[config.mk]
export PLATFORM = asap7
export DESIGN_NAME = mem_access_unit_flat
export DESIGN_NICKNAME = d
export VERILOG_FILES = /design/src/rtl/mem_pkg.sv /design/src/rtl/mem_access_unit_if.sv /design/src/rtl/load_align.sv /design/src/rtl/mem_access_unit.sv /design/src/flat_wrapper.sv
export SDC_FILE = /design/constraint.sdc
export NUM_CORES = 1
export LEC_CHECK = 0
export BUFFER_PORTS_ARGS = -buffer_cell BUFx2_ASAP7_75t_R
export CAP_MARGIN = 40
export CORE_MARGIN = 1.5
export CORE_UTILIZATION = 47
export CORNER = BC
export CTS_CLUSTER_DIAMETER = 30
export DETAILED_ROUTE_END_ITERATION = 10
export MAX_ROUTING_LAYER = M5
export PLACE_DENSITY = 0.75
export SYNTH_ARGS = -nofsm -noshare
export SYNTH_HDL_FRONTEND = slang
export SYNTH_SLANG_ARGS = --single-unit
[constraint.sdc]
# times in ps, capacitances in fF
create_clock -name clk -period 160 [get_ports clk]
set_input_delay 8 -clock clk [delete_from_list [all_inputs] [get_ports clk]]
set_output_delay 8 -clock clk [all_outputs]
set_load 0.5 [all_outputs]
[src/rtl/mem_pkg.sv]
// mem_pkg: shared width codes, FSM states and helper functions for the memory access unit
package mem_pkg;
  localparam logic [2:0] F3_B  = 3'b000;
  localparam logic [2:0] F3_H  = 3'b001;
  localparam logic [2:0] F3_W  = 3'b010;
  localparam logic [2:0] F3_BU = 3'b100;
  localparam logic [2:0] F3_HU = 3'b101;
  typedef enum logic [1:0] {IDLE, ACCESS, WAIT, DONE} state_t;
  function automatic logic is_err(input logic store, input logic [2:0] f3, input logic [1:0] off);
    return f3 == F3_B  ? 1'b0 :
           f3 == F3_H  ? off[0] :
           f3 == F3_W  ? |off :
           f3 == F3_BU ? store :
           f3 == F3_HU ? store | off[0] : 1'b1;
  endfunction
  function automatic logic [3:0] byte_en(input logic [2:0] f3, input logic [1:0] off);
    return f3 == F3_W ? 4'b1111 :
           f3 == F3_H ? 4'b0011 << off :
           f3 == F3_B ? 4'b0001 << off : 4'b0000;
  endfunction
  function automatic logic [31:0] store_lanes(input logic [2:0] f3, input logic [31:0] wdata);
    return f3 == F3_W ? wdata : f3 == F3_H ? {2{wdata[15:0]}} : {4{wdata[7:0]}};
  endfunction
endpackage

[src/rtl/mem_access_unit_if.sv]
// mem_access_unit_if: pipeline request/response handshake and data memory port
interface mem_access_unit_if;
  logic        req_valid;
  logic        req_ready;
  logic        req_store;
  logic [2:0]  req_funct3;
  logic [31:0] req_addr;
  logic [31:0] req_wdata;
  logic        resp_valid;
  logic        resp_ready;
  logic [31:0] resp_rdata;
  logic        resp_err;
  logic [3:0]  mem_we;
  logic [31:0] mem_addr;
  logic [31:0] mem_wdata;
  logic [31:0] mem_rdata;
  modport slave (
    input  req_valid, req_store, req_funct3, req_addr, req_wdata, resp_ready, mem_rdata,
    output req_ready, resp_valid, resp_rdata, resp_err, mem_we, mem_addr, mem_wdata
  );
  modport master (
    output req_valid, req_store, req_funct3, req_addr, req_wdata, resp_ready, mem_rdata,
    input  req_ready, resp_valid, resp_rdata, resp_err, mem_we, mem_addr, mem_wdata
  );
endinterface

[src/rtl/load_align.sv]
// load_align: picks the addressed byte/half from a memory word and extends it per funct3
module load_align
  import mem_pkg::*;
(
  input  logic [31:0] rdata,
  input  logic [1:0]  off,
  input  logic [2:0]  funct3,
  output logic [31:0] data
);
  logic [7:0]  b;
  logic [15:0] h;
  // lane select followed by sign/zero extension
  always_comb begin
    b = rdata[{off, 3'b000} +: 8];
    h = rdata[{off[1], 4'b0000} +: 16];
    data = funct3 == F3_B  ? {{24{b[7]}}, b} :
           funct3 == F3_H  ? {{16{h[15]}}, h} :
           funct3 == F3_BU ? {24'h0, b} :
           funct3 == F3_HU ? {16'h0, h} :
           funct3 == F3_W  ? rdata : '0;
  end
endmodule

[src/rtl/mem_access_unit.sv]
// mem_access_unit: RV32I load/store unit translating byte-addressed requests into word memory accesses
module mem_access_unit
  import mem_pkg::*;
(
  input logic clk,
  input logic rst_n,
  mem_access_unit_if.slave bus
);
  state_t      state, state_n;
  logic        store_q, err_q, accept, req_err;
  logic [2:0]  f3_q;
  logic [1:0]  off_q;
  logic [29:0] word_q;
  logic [31:0] wdata_q, rdata_q, aligned;
  assign accept  = state == IDLE && bus.req_valid;
  assign req_err = is_err(bus.req_store, bus.req_funct3, bus.req_addr[1:0]);
  load_align u_align (.rdata(bus.mem_rdata), .off(off_q), .funct3(f3_q), .data(aligned));
  // state register
  always_ff @(posedge clk) state <= !rst_n ? IDLE : state_n;
  // next-state: erroneous requests skip the memory entirely
  always_comb begin
    state_n = state;
    unique case (state)
      IDLE:    state_n = !bus.req_valid ? IDLE : req_err ? DONE : ACCESS;
      ACCESS:  state_n = store_q ? DONE : WAIT;
      WAIT:    state_n = DONE;
      DONE:    state_n = bus.resp_ready ? IDLE : DONE;
      default: state_n = IDLE;
    endcase
  end
  // request latch and registered response
  always_ff @(posedge clk) begin
    if (!rst_n) begin
      store_q <= 1'b0;
      err_q   <= 1'b0;
      f3_q    <= '0;
      off_q   <= '0;
      word_q  <= '0;
      wdata_q <= '0;
      rdata_q <= '0;
    end else if (accept) begin
      store_q <= bus.req_store;
      err_q   <= req_err;
      f3_q    <= bus.req_funct3;
      off_q   <= bus.req_addr[1:0];
      word_q  <= bus.req_addr[31:2];
      wdata_q <= bus.req_wdata;
      rdata_q <= '0;
    end else if (state == WAIT) begin
      rdata_q <= aligned;
    end else if (state == DONE && bus.resp_ready) begin
      err_q   <= 1'b0;
      rdata_q <= '0;
    end
  end
  assign bus.req_ready  = state == IDLE;
  assign bus.resp_valid = state == DONE;
  assign bus.resp_rdata = rdata_q;
  assign bus.resp_err   = err_q;
  assign bus.mem_addr   = (state == ACCESS || state == WAIT) ? {word_q, 2'b00} : '0;
  assign bus.mem_we     = (state == ACCESS && store_q) ? byte_en(f3_q, off_q) : '0;
  assign bus.mem_wdata  = (state == ACCESS && store_q) ? store_lanes(f3_q, wdata_q) : '0;
endmodule
[src/flat_wrapper.sv]
// flat-port wrapper written by rule: the top's interface ports become plain ports
module mem_access_unit_flat import mem_pkg::*;
  (clk, rst_n, bus_req_valid, bus_req_store, bus_req_funct3, bus_req_addr, bus_req_wdata, bus_resp_ready, bus_mem_rdata, bus_req_ready, bus_resp_valid, bus_resp_rdata, bus_resp_err, bus_mem_we, bus_mem_addr, bus_mem_wdata);
  mem_access_unit_if bus_i ();
  input logic clk;
  input logic rst_n;
  input wire logic [$bits(bus_i.req_valid)-1:0] bus_req_valid;
  input wire logic [$bits(bus_i.req_store)-1:0] bus_req_store;
  input wire logic [$bits(bus_i.req_funct3)-1:0] bus_req_funct3;
  input wire logic [$bits(bus_i.req_addr)-1:0] bus_req_addr;
  input wire logic [$bits(bus_i.req_wdata)-1:0] bus_req_wdata;
  input wire logic [$bits(bus_i.resp_ready)-1:0] bus_resp_ready;
  input wire logic [$bits(bus_i.mem_rdata)-1:0] bus_mem_rdata;
  output wire logic [$bits(bus_i.req_ready)-1:0] bus_req_ready;
  output wire logic [$bits(bus_i.resp_valid)-1:0] bus_resp_valid;
  output wire logic [$bits(bus_i.resp_rdata)-1:0] bus_resp_rdata;
  output wire logic [$bits(bus_i.resp_err)-1:0] bus_resp_err;
  output wire logic [$bits(bus_i.mem_we)-1:0] bus_mem_we;
  output wire logic [$bits(bus_i.mem_addr)-1:0] bus_mem_addr;
  output wire logic [$bits(bus_i.mem_wdata)-1:0] bus_mem_wdata;
  assign bus_i.req_valid = bus_req_valid;
  assign bus_i.req_store = bus_req_store;
  assign bus_i.req_funct3 = bus_req_funct3;
  assign bus_i.req_addr = bus_req_addr;
  assign bus_i.req_wdata = bus_req_wdata;
  assign bus_i.resp_ready = bus_resp_ready;
  assign bus_i.mem_rdata = bus_mem_rdata;
  assign bus_req_ready = bus_i.req_ready;
  assign bus_resp_valid = bus_i.resp_valid;
  assign bus_resp_rdata = bus_i.resp_rdata;
  assign bus_resp_err = bus_i.resp_err;
  assign bus_mem_we = bus_i.mem_we;
  assign bus_mem_addr = bus_i.mem_addr;
  assign bus_mem_wdata = bus_i.mem_wdata;
  mem_access_unit u_core (.clk(clk), .rst_n(rst_n), .bus(bus_i));
endmodule
[asap7_excerpts/config.mk]
# Excerpt of asap7/config.mk
# The design's config.mk overrides what is set with ?=.
export DONT_USE_CELLS          = *x1p*_ASAP7* *xp*_ASAP7*
export DONT_USE_CELLS          += SDF* ICG*
export IO_PLACER_H             ?= M4
export IO_PLACER_V             ?= M5
export MIN_ROUTING_LAYER       ?= M2
export MIN_CLK_ROUTING_LAYER   ?= M4
export MAX_ROUTING_LAYER       ?= M7
[asap7_excerpts/tech.lef]
# Excerpt of asap7/lef/asap7_tech_1x_201209.lef
LAYER M1
  TYPE ROUTING ;
  DIRECTION VERTICAL ;
  PITCH 0.036 ;
  WIDTH 0.018 ;
END M1
LAYER M2
  TYPE ROUTING ;
  DIRECTION HORIZONTAL ;
  WIDTH 0.018 ;
  PITCH 0.045 0.036 ;
END M2
LAYER M3
  TYPE ROUTING ;
  DIRECTION VERTICAL ;
  PITCH 0.036 ;
  WIDTH 0.018 ;
END M3
LAYER M4
  TYPE ROUTING ;
  DIRECTION HORIZONTAL ;
  PITCH 0.048 ;
  WIDTH 0.024 ;
END M4
LAYER M5
  TYPE ROUTING ;
  DIRECTION VERTICAL ;
  PITCH 0.048 ;
  WIDTH 0.024 ;
END M5
LAYER M6
  TYPE ROUTING ;
  DIRECTION HORIZONTAL ;
  PITCH 0.064 ;
  WIDTH 0.032 ;
END M6
LAYER M7
  TYPE ROUTING ;
  DIRECTION VERTICAL ;
  PITCH 0.064 ;
  WIDTH 0.032 ;
  TYPE ROUTING ;
  DIRECTION VERTICAL ;
END M7
# Excerpt of asap7/lef/asap7sc7p5t_28_R_1x_220121a.lef
SITE asap7sc7p5t
  CLASS CORE ;
  SIZE 0.054 BY 0.270 ;
END asap7sc7p5t
[asap7_excerpts/setRC.tcl]
# Excerpt of asap7/setRC.tcl
# Resistance in kohm and capacitance in fF, per um of wire. Final timing uses extracted values instead.
set_layer_rc -layer M2 -resistance 4.62311E-02 -capacitance 1.84542E-01
set_layer_rc -layer M3 -resistance 3.63251E-02 -capacitance 1.53955E-01
set_layer_rc -layer M4 -resistance 2.03083E-02 -capacitance 1.89434E-01
set_layer_rc -layer M5 -resistance 1.93005E-02 -capacitance 1.71593E-01
set_layer_rc -layer M6 -resistance 1.18619E-02 -capacitance 1.76146E-01
set_layer_rc -layer M7 -resistance 1.25311E-02 -capacitance 1.47030E-01
set_wire_rc -signal -resistance 3.23151E-02 -capacitance 1.73323E-01
set_wire_rc -clock -resistance 5.13971E-02 -capacitance 1.44549E-01
[asap7_excerpts/cells.lib]
/* An excerpt, not the whole library; the values are those that the flow read. Cells: for some kinds
   of gate, the type with the most instances after synthesis (run 1). It also covers part of the
   worst setup path after layout (run 1). Some of that path's arcs have their delay table, with only
   the index points near the path's slews and loads. Of an arc's conditions, only those that set its
   delay on the path are kept. The other tables are samples, cut to their first index points. Units
   and nominal conditions, the same in each file, are given once. Everything else is left out. */
/* asap7/lib/NLDM/asap7sc7p5t_AO_RVT_FF_nldm_211120.lib.gz */
library (asap7sc7p5t_AO_RVT_FF_nldm_211120) {
  delay_model : table_lookup;
  capacitive_load_unit (1,ff);
  leakage_power_unit : "1pW";
  time_unit : "1ps";
  voltage_unit : "1V";
  input_threshold_pct_fall : 50;
  input_threshold_pct_rise : 50;
  nom_temperature : 0;
  nom_voltage : 0.77;
  output_threshold_pct_fall : 50;
  output_threshold_pct_rise : 50;
  slew_lower_threshold_pct_fall : 10;
  slew_lower_threshold_pct_rise : 10;
  slew_upper_threshold_pct_fall : 90;
  slew_upper_threshold_pct_rise : 90;
  operating_conditions (PVT_0P77V_0C) {
    process : 1;
    temperature : 0;
    voltage : 0.77;
  }
  cell (AO21x1_ASAP7_75t_R) {
    area : 0.08748;
    leakage_power () {
      value : 82.0151;
    }
    pin (Y) {
      direction : output;
      function : "(A1 * A2) + (B)";
      max_capacitance : 46.08;
    }
    pin (A1) {
      direction : input;
      capacitance : 0.620008;
    }
    pin (A2) {
      direction : input;
      capacitance : 0.634173;
    }
    pin (B) {
      direction : input;
      capacitance : 0.634463;
    }
  }
}
/* asap7/lib/NLDM/asap7sc7p5t_INVBUF_RVT_FF_nldm_220122.lib.gz */
library (asap7sc7p5t_INVBUF_RVT_FF_nldm_211120) {
  lu_table_template (delay_template_7x7_x1) {
    variable_1 : input_net_transition;
    variable_2 : total_output_net_capacitance;
  }
  cell (BUFx12f_ASAP7_75t_R) {
    area : 0.26244;
    pin (Y) {
      direction : output;
      function : "A";
      max_capacitance : 368.64;
      timing () {
        related_pin : "A";
        timing_sense : positive_unate;
        timing_type : combinational;
        cell_fall (delay_template_7x7_x1) {
          index_1 ("5, 10, 20");
          index_2 ("11.52, 23.04");
          values ( \
            "13.9989, 16.9135", \
            "15.603, 18.5397", \
            "18.6264, 21.5805" \
          );
        }
      }
    }
    pin (A) {
      direction : input;
      capacitance : 2.60175;
    }
  }
  cell (INVx2_ASAP7_75t_R) {
    area : 0.05832;
    pin (Y) {
      direction : output;
      function : "!A";
      max_capacitance : 92.16;
      timing () {
        related_pin : "A";
        timing_sense : negative_unate;
        timing_type : combinational;
        cell_fall (delay_template_7x7_x1) {
          index_1 ("20, 40, 80");
          index_2 ("2.88, 5.76, 11.52");
          values ( \
            "9.84565, 14.151, 21.0103", \
            "12.6278, 18.3764, 26.9845", \
            "15.9492, 23.5895, 35.3561" \
          );
        }
      }
    }
    pin (A) {
      direction : input;
      capacitance : 1.32045;
    }
  }
}
/* asap7/lib/NLDM/asap7sc7p5t_OA_RVT_FF_nldm_211120.lib.gz */
library (asap7sc7p5t_OA_RVT_FF_nldm_211120) {
  lu_table_template (delay_template_7x7_x1) {
    variable_1 : input_net_transition;
    variable_2 : total_output_net_capacitance;
  }
  cell (OA211x2_ASAP7_75t_R) {
    area : 0.11664;
    leakage_power () {
      value : 109.87;
    }
    pin (Y) {
      direction : output;
      function : "(A1 * B * C) + (A2 * B * C)";
      max_capacitance : 92.16;
      timing () {
        related_pin : "B";
        timing_sense : positive_unate;
        timing_type : combinational;
        when : "(A1 * A2 * C)";
        cell_fall (delay_template_7x7_x1) {
          index_1 ("10, 20, 40");
          index_2 ("1.44, 2.88, 5.76");
          values ( \
            "27.1545, 30.0301, 34.6137", \
            "30.2822, 33.1619, 37.7473", \
            "37.2423, 40.0897, 44.6696" \
          );
        }
      }
    }
    pin (A1) {
      direction : input;
      capacitance : 0.541166;
    }
    pin (A2) {
      direction : input;
      capacitance : 0.570419;
    }
    pin (B) {
      direction : input;
      capacitance : 0.437017;
    }
    pin (C) {
      direction : input;
      capacitance : 0.447261;
    }
  }
}
/* asap7/lib/NLDM/asap7sc7p5t_SIMPLE_RVT_FF_nldm_211120.lib.gz */
library (asap7sc7p5t_SIMPLE_RVT_FF_nldm_250407) {
  lu_table_template (delay_template_7x7) {
    variable_1 : input_net_transition;
    variable_2 : total_output_net_capacitance;
  }
  cell (AND3x4_ASAP7_75t_R) {
    area : 0.20412;
    pin (Y) {
      direction : output;
      function : "(A * B * C)";
      max_capacitance : 184.32;
      timing () {
        related_pin : "C";
        timing_sense : positive_unate;
        timing_type : combinational;
        cell_fall (delay_template_7x7) {
          index_1 ("5, 10, 20");
          index_2 ("2.88, 5.76, 11.52");
          values ( \
            "20.0899, 22.6308, 26.7929", \
            "21.7647, 24.2998, 28.4729", \
            "25.2036, 27.7414, 31.9049" \
          );
        }
      }
    }
    pin (A) {
      direction : input;
      capacitance : 1.08526;
    }
    pin (B) {
      direction : input;
      capacitance : 1.04071;
    }
    pin (C) {
      direction : input;
      capacitance : 1.07619;
    }
  }
  cell (OR3x1_ASAP7_75t_R) {
    area : 0.08748;
    pin (Y) {
      direction : output;
      function : "(A) + (B) + (C)";
      max_capacitance : 46.08;
      timing () {
        related_pin : "B";
        timing_sense : positive_unate;
        timing_type : combinational;
        cell_fall (delay_template_7x7) {
          index_1 ("10, 20");
          index_2 ("0.72, 1.44");
          values ( \
            "20.2748, 22.8326", \
            "22.4748, 25.0305" \
          );
        }
      }
    }
    pin (A) {
      direction : input;
      capacitance : 0.653695;
    }
    pin (B) {
      direction : input;
      capacitance : 0.613187;
    }
    pin (C) {
      direction : input;
      capacitance : 0.646268;
    }
  }
}
/* asap7/lib/NLDM/asap7sc7p5t_SEQ_RVT_FF_nldm_220123.lib */
library (asap7sc7p5t_SEQ_RVT_FF_nldm_220123) {
  lu_table_template (delay_template_7x7) {
    variable_1 : input_net_transition;
    variable_2 : total_output_net_capacitance;
  }
  power_lut_template (passive_power_template_7x1) {
    variable_1 : input_transition_time;
  }
  cell (DFFHQNx1_ASAP7_75t_R) {
    area : 0.2916;
    leakage_power () {
      value : 150.698;
    }
    pin (QN) {
      direction : output;
      function : "IQN";
      max_capacitance : 46.08;
      timing () {
        related_pin : "CLK";
        timing_sense : non_unate;
        timing_type : rising_edge;
        cell_rise (delay_template_7x7) {
          index_1 ("20, 40, 80");
          index_2 ("2.88, 5.76");
          values ( \
            "46.6707, 55.7888", \
            "50.3807, 59.4977", \
            "55.2055, 64.3239" \
          );
        }
      }
    }
    pin (CLK) {
      direction : input;
      capacitance : 0.52201;
      internal_power () {
        when : "(!D * !QN)";
        fall_power (passive_power_template_7x1) {
          index_1 ("5, 10");
          values ( \
            "0.729938, 0.724046" \
          );
        }
      }
    }
    pin (D) {
      direction : input;
      capacitance : 0.62135;
    }
    ff (IQN,IQNN) {
      clocked_on : "CLK";
      next_state : "!D";
    }
  }
}
# The excerpt's cells in the synthesized netlist (run 1)
# synth_cells_by_type
cell_type,n,total_area_um2
DFFHQNx1,103,30.035
OA211x2,102,11.897
AO21x1,64,5.599
OR3x1,14,1.225
INVx2,2,0.117
other types (21),372,32.018
total,657,80.890

# Cell delays on the worst setup path of the routed design (run 1)
# Extracted parasitics: loads include the wires, and delays are computed at the effective capacitance, not at the whole load.
# layout_path_start
path_kind,register -> output
launch_clk_at_ps,53.3
# layout_path_arcs
cell_type,arc,edges,input_wire_delay_ps,in_slew_ps,output_load_fF,arc_delay_ps
DFFHQNx1,CLK->QN,rise->rise,0.0,27.6,4.60,53.3
INVx2,A->Y,rise->fall,0.4,36.9,4.10,14.2
AND3x4,C->Y,fall->fall,0.3,19.5,5.35,26.9
BUFx12f,A->Y,fall->fall,0.7,12.4,11.68,15.3
OR3x1,B->Y,fall->fall,1.4,11.1,1.37,22.7
OA211x2,B->Y,fall->fall,0.2,12.1,1.54,27.9
BUFx3,A->Y,fall->fall,0.3,11.5,1.51,14.3
# layout_capture
arrival_ps,231.5
t_required_ps,152.0
path_slack_ps,-79.5

==> metrics.yaml, run 1 <==
status:
  status: "finished, violations left"
  failed_checks: "negative setup slack"
yosys:
  netlist.area_leader.share: 0.371
  ys.flop_type: "DFFHQNx1"
  synthDistinctLibCells: 26
  synth.most_common_cell: "DFFHQNx1"
  synthXorXnorAreaFrac: 0.00198
  synth_compound_area_frac: 0.318
  synth_comb_area_leader: "compound AO/OA/AOI/OAI gates"
  syn_avg_cell_area_um2: 0.123
  synth_cells: 657
  synth_fa_ha_area_frac: 0
  ys_seq_elements: 103
  async_reset_ff_frac: 0
  synthSimpleGateAreaFrac: 0.221
  synth.area.top_cells: "DFFHQNx1 (37%), OA211x2 (15%), AO21x1 (6.9%)"
  netlist_area_um2: 80.9
  synth_warnings: 1
  synth_commonest_cells: "DFFHQNx1 (103), OA211x2 (102), AO21x1 (64), INVx1 (58)"
  yosysSeqAreaShare: 0.371
  yosysTopAreaCell: "DFFHQNx1"
clock_tree:
  clock_path_buffers: 2
  cts.sinks: 103
  insertion_delay_ps: 53
  h-tree-depth: 3
  cts_tree: "built"
  root_buffer: "BUFx4"
  cts_buffers: 9
  clk_pin_slew_ps: 28
sta:
  setup_viol: 171
  drv_slew: 0
  worst_pin_slew_ps: 76.8
  min_period_ps: 240
  hold_violations: 0
  finalCritPeriodShare: 1.50
  fin_skew_ps: 4.30
  finalSetupTns_ps: -6346
  fmax_mhz: 4170
  relSlewSlack: 0.760
  fin_ws_ps: -79.5
  rsz0062_at_grt: "true"
global_routing:
  grt_max_degree: 55
  grtUsageTotal: 0.166
  grt_pass1_vias: 8111
  grt_pass1_wl_um: 4300
  grt_overflow: 0
setup_path:
  crit_type: "flop to output port"
  cp_max_fo: 11
  startpoint_type: "flop"
  cp.required_ps: 152
  cp.arrival_ps: 232
  end_kind: "output port"
pwr:
  p_sw_frac: 0.359
  p_total_mw: 3.47
  p_seq_frac: 0.356
  p_comb_frac: 0.460
  p_sw_mw: 1.24
  power.static_leakage_nw: 98.4
  clkPwrFrac: 0.184
  internal_power_mw: 2.22
  pwr_density_cell_mw_per_mm2: 25300
  peakVddDrop_mv: 9.05
die:
  initial_core_util: 0.478
  io_pins: 207
  coreArea_um2: 169
  fp-row-count: 48
  die_w_um: 16.1
  die_height_um: 16.1
  die_area_um2: 260
place:
  place.gp.congestion: 0.661
  dp_hpwl_um: 1760
  post-place-ws_ps: -26.6
  numPortBuffers: 204
final_layout:
  fin_util: 0.808
  areaGrowthSynthToFinish_pct: 69.2
  drive_gt1_frac: 0.728
  antenna-diode-count: 0
  fin_nets: 1272
route:
  routed_wirelength_um: 3650
  dr_total_vias: 9626
  drc: 0
  ant_nets: 0
  avgViaCountPerCell: 7.59
  drt_iter0_drc: 379
  firstDrtPassIters: 4
  wl_per_cell_um: 2.88
worst_hold_path:
  hold_class: "input port to flop"
flow_run:
  drv_cap: 0
-- layer usage --
metal	vias up	wire [µm]	part of all wire	track usage
M7	-	0	0	-
M1	3332	-	-	-
M6	0	0	0	-
M3	1131	1790	0.49	0.272
M5	0	250	0.068	0.0437
M4	203	545	0.15	0.0421
M2	4960	1070	0.29	0.259
-- timing repair --
action	in CTS	in global routing
cloned	10	11
hold buffers	199	52
pin swaps	19	59
setup buffers	13	18
setup endpoints to repair	102	170
hold endpoints to repair	102	58
gates resized for setup	121	157
-- state kept, by name, indices dropped and copies added, names as in the netlist --
name                   flops
u_core.bus.resp_rdata     32
u_core.wdata_q            32
u_core.word_q             30
u_core.f3_q                3
u_core.off_q               2
u_core.state               2
u_core.bus.resp_err        1
u_core.store_q             1
-- worst max-delay path, cell delays in order (launching register included) --
cell and delay, ps:
DFFHQNx1 53, INVx2 14, AND3x4 27, BUFx12f 15
OR3x1 23, OA211x2 28, BUFx3 14
-- logic make-up after synthesis --
| logic type | Yosys count |
|---|---|
| other | 1 |
| DFF | 103 |
| buffers and inverters | 119 |
| xor gates and xnor gates | 1 |
| AOI/OAI and AO/OA | 231 |
| and+or+nand+nor | 202 |
-- power groups by stage --
stage                     clock network (mW)  registers [mW]  logic (mW)
final                                  0.638            1.23        1.60
after CTS                              0.612            1.20        1.29
after floorplan                            0            1.23       0.787
after global routing                   0.649            1.24        1.63
after detailed placement                   0            1.24        1.05
after global placement                     0            1.23        1.04
-- worst paths after layout --
path | from | to | slack [ps] | cells after the start
hold / removal | bus_mem_rdata[10] | u_core.bus.resp_rdata[10] | 0.7 | 4
setup reg to reg | u_core.f3_q[0] | u_core.bus.resp_rdata[17] | -39 | 7
setup / recovery | u_core.f3_q[1] | bus_mem_wdata[14] | -80 | 6
hold reg to reg | u_core.bus.resp_rdata[28] | u_core.bus.resp_rdata[28] | 44 | 2
-- layout by cell type (no fill, tap or decap), types with 30 or more instances in the layout --
cell,count
DFFHQNx1,103
OR2x2,30
NAND2x2,35
BUFx2,387
AND2x2,42
OA211x2,102
NOR2x2,30
INVx1,54
BUFx3,94
BUFx6f,53
AO21x1,63
-- through the flow --
stage	instances	instance area (µm²)	hold WS, ps
after floorplan	658	81.4	19.1
after global placement	953	101	30.5
after detailed placement	953	101	30.5
after CTS	1191	124	-4.07
after global routing	1269	137	-0.0474
final	1269	137	0.682
-- cell type report --
class                      instances  area [µm²]
tap                               96        2.80
clock inverter                     7        1.97
sequential                       103        30.0
multi-input combinational        435        49.1
fill                             525        32.5
inverter                          60        2.83
tie                                2      0.0875
timing repair buffer             557        49.2
clock buffer                       9       0.919
Note: power is estimated with default switching activity, not from simulation.
==> run 2, diff against run 1 <==
- CORE_ASPECT_RATIO: not set -> 0.6
- SETUP_SLACK_MARGIN: not set -> 2.0
==> run 2 against run 1 <==
Effect of this change:
- the run still ends with negative setup slack unresolved
- wire length is 11% lower
- non-clock buffer count is 2 lower
- design area is 0.82% lower
- sequential share of layout area is 0.21 points higher
- cell count is 1.8% lower
- utilization is 0.42 points lower
- power is 0.38% higher
- global-route usage is 0.30 points lower
- clock-buffer cell count is 3 higher
- first-iteration DRC count is 36% lower
- largest cell class is now multi-input gates
==> metrics.yaml, run 2 (synthesis gave the netlist of run 1 again) <==
final_layout:
  areaGrowthSynthToFinish_pct: 67.8
  regArea_um2: 30.1  # +0.15%
  final_common_cell: "BUFx2"
  multi_input_area_um2: 49.3  # +0.56%
  drive_gt1_frac: 0.727  # -0.00109
  fin_nets: 1271  # -0.079%
  antenna-diode-count: 0  # unchanged
  nFillCells: 628  # +20%
  layout_common_cells: "BUFx2 (380), BUFx3 (111), OA211x2 (102), DFFHQNx1 (100), AO21x1 (63)"
  final_area_um2: 136  # -0.82%
sta:
  rsz0062_at_grt: "true"
  finalCritPeriodShare: 1.46  # -0.0372
  setup_viol: 170  # -0.58%
  min_period_ps: 234  # -5.95 ps
  worst_pin_slew_ps: 71.6  # -5.21 ps
  hold_violations: 0  # unchanged
  fmax_mhz: 4280  # +2.5%
  fin_skew_ps: 3.29  # -1.01 ps
  relSlewSlack: 0.776  # +0.0163
  drv_slew: 0  # unchanged
  fin_ws_ps: -73.6  # +5.95 ps
die:
  fp-row-count: 37  # -23%
  io_pins: 207  # unchanged
  die_w_um: 19.9  # +24%
  coreArea_um2: 169  # -0.30%
  die_height_um: 13.2  # -18%
  initial_core_util: 0.479  # +0.00144
  die_area_um2: 262  # +1.0%
setup_path:
  cp.required_ps: 152  # about the same
  r2r_end: "u_core.bus.resp_rdata[29]"
  end_kind: "output port"
  reg2reg_from: "u_core.off_q[1]"
  rrSetupSlack_ps: -35  # +4 ps
  crit_type: "flop to output port"
  cp.arrival_ps: 226  # -6 ps
  cp_max_fo: 8  # -3
  startpoint_type: "flop"
  reg2reg_depth: 7  # unchanged
place:
  dpl_cell_area_um2: 99.4  # -1.1%
  numPortBuffers: 204  # unchanged
  place.gp.congestion: 0.643  # -2.8%
  post-place-ws_ps: -34.1  # -7.50 ps
  dp_hpwl_um: 1820  # +3.1%
route:
  ant_nets: 0  # unchanged
  firstDrtPassIters: 6  # +2
  avgViaCountPerCell: 7.37  # -2.8%
  dr_total_vias: 9189  # -4.5%
  drt_iter0_drc: 243  # -36%
  routed_wirelength_um: 3240  # -11%
  wl_per_cell_um: 2.60  # -9.7%
  drc: 0  # unchanged
global_routing:
  grt_overflow: 0  # unchanged
  grt_pass1_wl_um: 4210  # -2.2%
  grt_max_degree: 48  # -13%
  grt_pass1_vias: 7907  # -2.5%
  grtUsageTotal: 0.163  # -0.00296
worst_hold_path:
  worstHoldStart: "bus_mem_rdata[24]"
  hold_class: "input port to flop"
  hold_depth: 4  # unchanged
  holdPathEnd: "u_core.bus.resp_rdata[24]"
pwr:
  peakVddDrop_mv: 9.90  # +9.4%
  pwr_density_cell_mw_per_mm2: 25600  # +1.2%
  power.static_leakage_nw: 98.6  # +0.19%
clock_tree:
  cts.sinks: 103  # unchanged
  cts_tree: "built"
  cts_buffers: 9  # unchanged
  clock_path_buffers: 2  # unchanged
  h-tree-depth: 3  # unchanged
  insertion_delay_ps: 51  # -2 ps
  clk_pin_slew_ps: 26  # -2 ps
  root_buffer: "BUFx4"
flow_run:
  drv_cap: 0  # unchanged
status:
  failed_checks: "negative setup slack"
  status: "finished, violations left"
run 2: cell count changes in the layout (fill, tap and decap cells not counted), sizes merged:
cell / before / now
BUF: 566 / 567
CKINVDC: 5 / 2
AO222: 1 / 2
run 2: layout make-up:
type                    count  share of cell area
multi-input cells         436               0.363
repair buffers            555               0.359
flip-flops and latches    103               0.222
inverters                  60              0.0206
well taps                  74              0.0159
clock buffers              12              0.0122
clock inverters             4             0.00655
tie cells                   2            0.000644
run 2: metal layers:
metal / share of wire / track usage / up-vias / wire, µm
M4: 0.15 / 0.0506 / 182 / 491
M5: 0.051 / 0.0476 / 0 / 165
M6: 0 / - / 0 / 0
M3: 0.47 / 0.223 / 934 / 1510
M2: 0.33 / 0.295 / 4738 / 1070
M1: - / - / 3335 / -
M7: 0 / - / - / 0
run 2: worst max path at each step:
stage | cells after the start | startpoint | to | slack [ps]
floorplan | 7 | u_core.off_q[0] | u_core.bus.resp_rdata[28] | -22
global placement | 5 | u_core.off_q[0] | u_core.bus.resp_rdata[22] | -29
detailed placement | 5 | u_core.off_q[0] | u_core.bus.resp_rdata[29] | -34
CTS | 7 | u_core.f3_q[2] | bus_mem_wdata[30] | -66
global route | 7 | u_core.f3_q[2] | bus_mem_wdata[30] | -79
finish | 7 | u_core.f3_q[2] | bus_mem_wdata[29] | -74
run 2: metrics by stage:
step                       util  power, mW  hold WS [ps]  TNS (ps)  cells
after CTS                 0.735       3.21         -3.05     -4840   1173
after global routing      0.804       3.54         0.229     -6904   1246
final                     0.804       3.48         0.967     -6097   1246
after detailed placement  0.589       2.28          30.6     -1277    931
after floorplan               -       2.01          19.1      -443    658
after global placement    0.589       2.27          30.5     -1207    931
run 2: what timing repair did:
action                                 in CTS  in global routing
pin swaps                                  27                 43
hold buffers                              196                 47
resized for setup                         166                113
endpoints found under the hold margin     102                 47
setup buffers                              17                 23
setup endpoints to repair                 113                169
gates cloned                               14                 10
run 2: where the power goes:
group | leakage, nW | internal [mW] | total [mW] | switching [mW]
sequential | 16.8 | 1.13 | 1.23 | 0.102
combinational | 80.0 | 0.904 | 1.57 | 0.670
clock | 1.81 | 0.295 | 0.676 | 0.381
total | 98.6 | 2.33 | 3.48 | 1.15
run 2: worst max-delay path, stage by stage (launching register included):
cell	delay (ps)
DFFHQNx2	56
INVx2	12
BUFx3	16
OR3x1	24
BUFx3	20
OR2x2	19
AOI21x1	10
BUFx3	15
==> run 3, diff against run 2 <==
- CORE_ASPECT_RATIO: 0.6 -> not set
- PLACE_DENSITY: 0.75 -> 0.78
==> run 3 against run 2 <==
Effect of this change:
- the flow still finishes with violations (negative setup slack)
- sequential power about the same
- first-iteration DRC count up 35%
- sequential share of layout area hardly changed
- critical path depth is the same
- via count rose by 5.8%
- highest routed layer unchanged
==> metrics.yaml, run 3 (synthesis gave the netlist of run 1 again) <==
flow_run:
  drv_cap: 0  # unchanged
setup_path:
  cp_max_fo: 8  # unchanged
  cp_cell_sequence: "INVx1 -> BUFx3 -> OR3x1 -> BUFx3 -> OR2x2 -> AOI21x1 -> BUFx3"
  path_delay_family: "buffers and inverters"
  cp_slowest_stage_delay_ps: 49  # -7 ps
  cp.arrival_ps: 231  # +6 ps
  cp.required_ps: 152  # about the same
  crit_type: "flop to output port"
  cpMostUsedCell: "BUFx3"
  cp_slowest_cell: "DFFHQNx1"
  end_kind: "output port"
  startpoint_type: "flop"
  path_buf_inv: 4  # unchanged
final_layout:
  drive_gt1_frac: 0.724  # -0.00271
  antenna-diode-count: 0  # unchanged
  layout_common_cells: "BUFx2 (396), BUFx3 (103), DFFHQNx1 (103), OA211x2 (102), AO21x1 (63)"
  nFillCells: 564  # -10%
  areaGrowthSynthToFinish_pct: 67.3
  fin_nets: 1274  # +0.24%
  final_common_cell: "BUFx2"
die:
  fp-row-count: 48  # +30%
  coreArea_um2: 169  # +0.30%
  io_pins: 207  # unchanged
  die_area_um2: 260  # -0.99%
  initial_core_util: 0.478  # -0.00144
  die_w_um: 16.1  # -19%
  die_height_um: 16.1  # +22%
sta:
  hold_violations: 0  # unchanged
  fin_ws_ps: -79.3  # -5.71 ps
  fin_skew_ps: 5.68  # +2.40 ps
  rsz0062_at_grt: "true"
  fmax_mhz: 4180  # -2.4%
  min_period_ps: 239  # +5.71 ps
  worst_pin_slew_ps: 71.2  # -0.470 ps
  setup_viol: 169  # -0.59%
  whs_ps: 1.92  # +0.950 ps
  finalCritPeriodShare: 1.50  # +0.0357
  finalSetupTns_ps: -6230  # -133 ps
  relSlewSlack: 0.778  # +0.00147
  drv_slew: 0  # unchanged
clock_tree:
  clk_pin_slew_ps: 30  # +4 ps
  root_buffer: "BUFx4"
  cts_buffers: 9  # unchanged
  insertion_delay_ps: 55  # +3 ps
  clock_path_buffers: 2  # unchanged
  h-tree-depth: 3  # unchanged
  cts.sinks: 103  # unchanged
  cts_tree: "built"
route:
  avgViaCountPerCell: 7.65  # +3.7%
  dr_total_vias: 9721  # +5.8%
  firstDrtPassIters: 4  # -2
  ant_nets: 0  # unchanged
  routed_wirelength_um: 3670  # +13%
  drc: 0  # unchanged
  wl_per_cell_um: 2.89  # +11%
  drt_iter0_drc: 329  # +35%
worst_hold_path:
  hold_class: "input port to flop"
pwr:
  peakVddDrop_mv: 9.19  # -7.2%
  pwr_density_cell_mw_per_mm2: 25800  # +0.48%
  power.static_leakage_nw: 96.2  # -2.5%
place:
  numPortBuffers: 204  # unchanged
  dp_hpwl_um: 1740  # -4.1%
  place.gp.congestion: 0.650  # +1.2%
global_routing:
  grt_most_used_layer: "M3"
  grt_max_degree: 42  # -13%
  grt_use_m2: 0.277  # -0.0174
  use_m4: 0.0414  # -0.00922
  grt_overflow: 0  # unchanged
  grt_pass1_vias: 8206  # +3.8%
  grt_pass1_wl_um: 4400  # +4.6%
  grtUsageTotal: 0.171  # +0.00837
  grt_use_m3: 0.280  # +0.0569
status:
  failed_checks: "negative setup slack"
  status: "finished, violations left"
-- run 3: cell count changes in the layout (fill, tap and decap cells not counted), sizes merged --
cell / previous run / this run
AND2: 55 / 56
BUF: 567 / 568
CKINVDC: 2 / 3
-- run 3: layout make-up --
| class | instances | area, µm² | area share |
|---|---|---|---|
| Clock buffer | 11 | 1.43 | 0.0106 |
| Clock inverter | 5 | 1.28 | 0.00948 |
| Inverter | 60 | 2.74 | 0.0203 |
| Multi-Input combinational cell | 437 | 49.2 | 0.363 |
| Sequential cell | 103 | 30.0 | 0.222 |
| Tap cell | 96 | 2.80 | 0.0207 |
| Tie cell | 2 | 0.0875 | 0.000646 |
| Timing Repair Buffer | 557 | 47.8 | 0.353 |
-- run 3: report_power, final --
part / switching, mW / internal, mW / leakage, nW / total [mW]
clock: 0.421 / 0.264 / 1.74 / 0.685
combinational: 0.686 / 0.881 / 77.7 / 1.57
sequential: 0.108 / 1.13 / 16.7 / 1.24
total: 1.21 / 2.27 / 96.2 / 3.49
-- run 3: final timing paths --
path	start	cells after the start	slack (ps)	end
setup / recovery	u_core.f3_q[2]	7	-79	bus_mem_wdata[25]
hold / removal	bus_req_wdata[31]	4	2	u_core.wdata_q[31]
setup reg to reg	u_core.f3_q[0]	7	-30	u_core.bus.resp_rdata[19]
hold reg to reg	u_core.bus.resp_rdata[18]	2	44	u_core.bus.resp_rdata[18]
-- run 3: worst reg2reg max path, stage delays in order, from the launching register on --
cell      delay [ps]
DFFHQNx1          44
BUFx3             19
BUFx6f            14
BUFx6f            13
AND4x1            25
AO222x2           33
AO21x1            17
AO32x1            18
-- run 3: layer usage --
| layer | vias up | routed length, µm |
|---|---|---|
| M1 | 3342 | - |
| M2 | 4924 | 1050 |
| M3 | 1216 | 1850 |
| M4 | 239 | 569 |
| M5 | 0 | 199 |
| M6 | 0 | 0 |
| M7 | - | 0 |
-- run 3: stage by stage --
stage	cells	worst slack [ps]	utilization	total power, mW	cell area [µm²]
after floorplan	658	-22.0	-	2.01	81.5
after global placement	961	-25.2	0.596	2.29	101
after detailed placement	961	-28.6	0.596	2.30	101
after CTS	1209	-63.4	0.738	3.17	125
after global routing	1271	-79.9	0.799	3.53	135
final	1271	-79.3	0.799	3.49	135
-- run 3: what timing repair did --
item / CTS / global route
hold buffers: 202 / 48
setup buffers: 19 / 4
setup endpoints to repair: 102 / 170
endpoints found under the hold margin: 102 / 48
cloned: 11 / 15
resized for setup: 133 / 109
pin swaps: 28 / 31
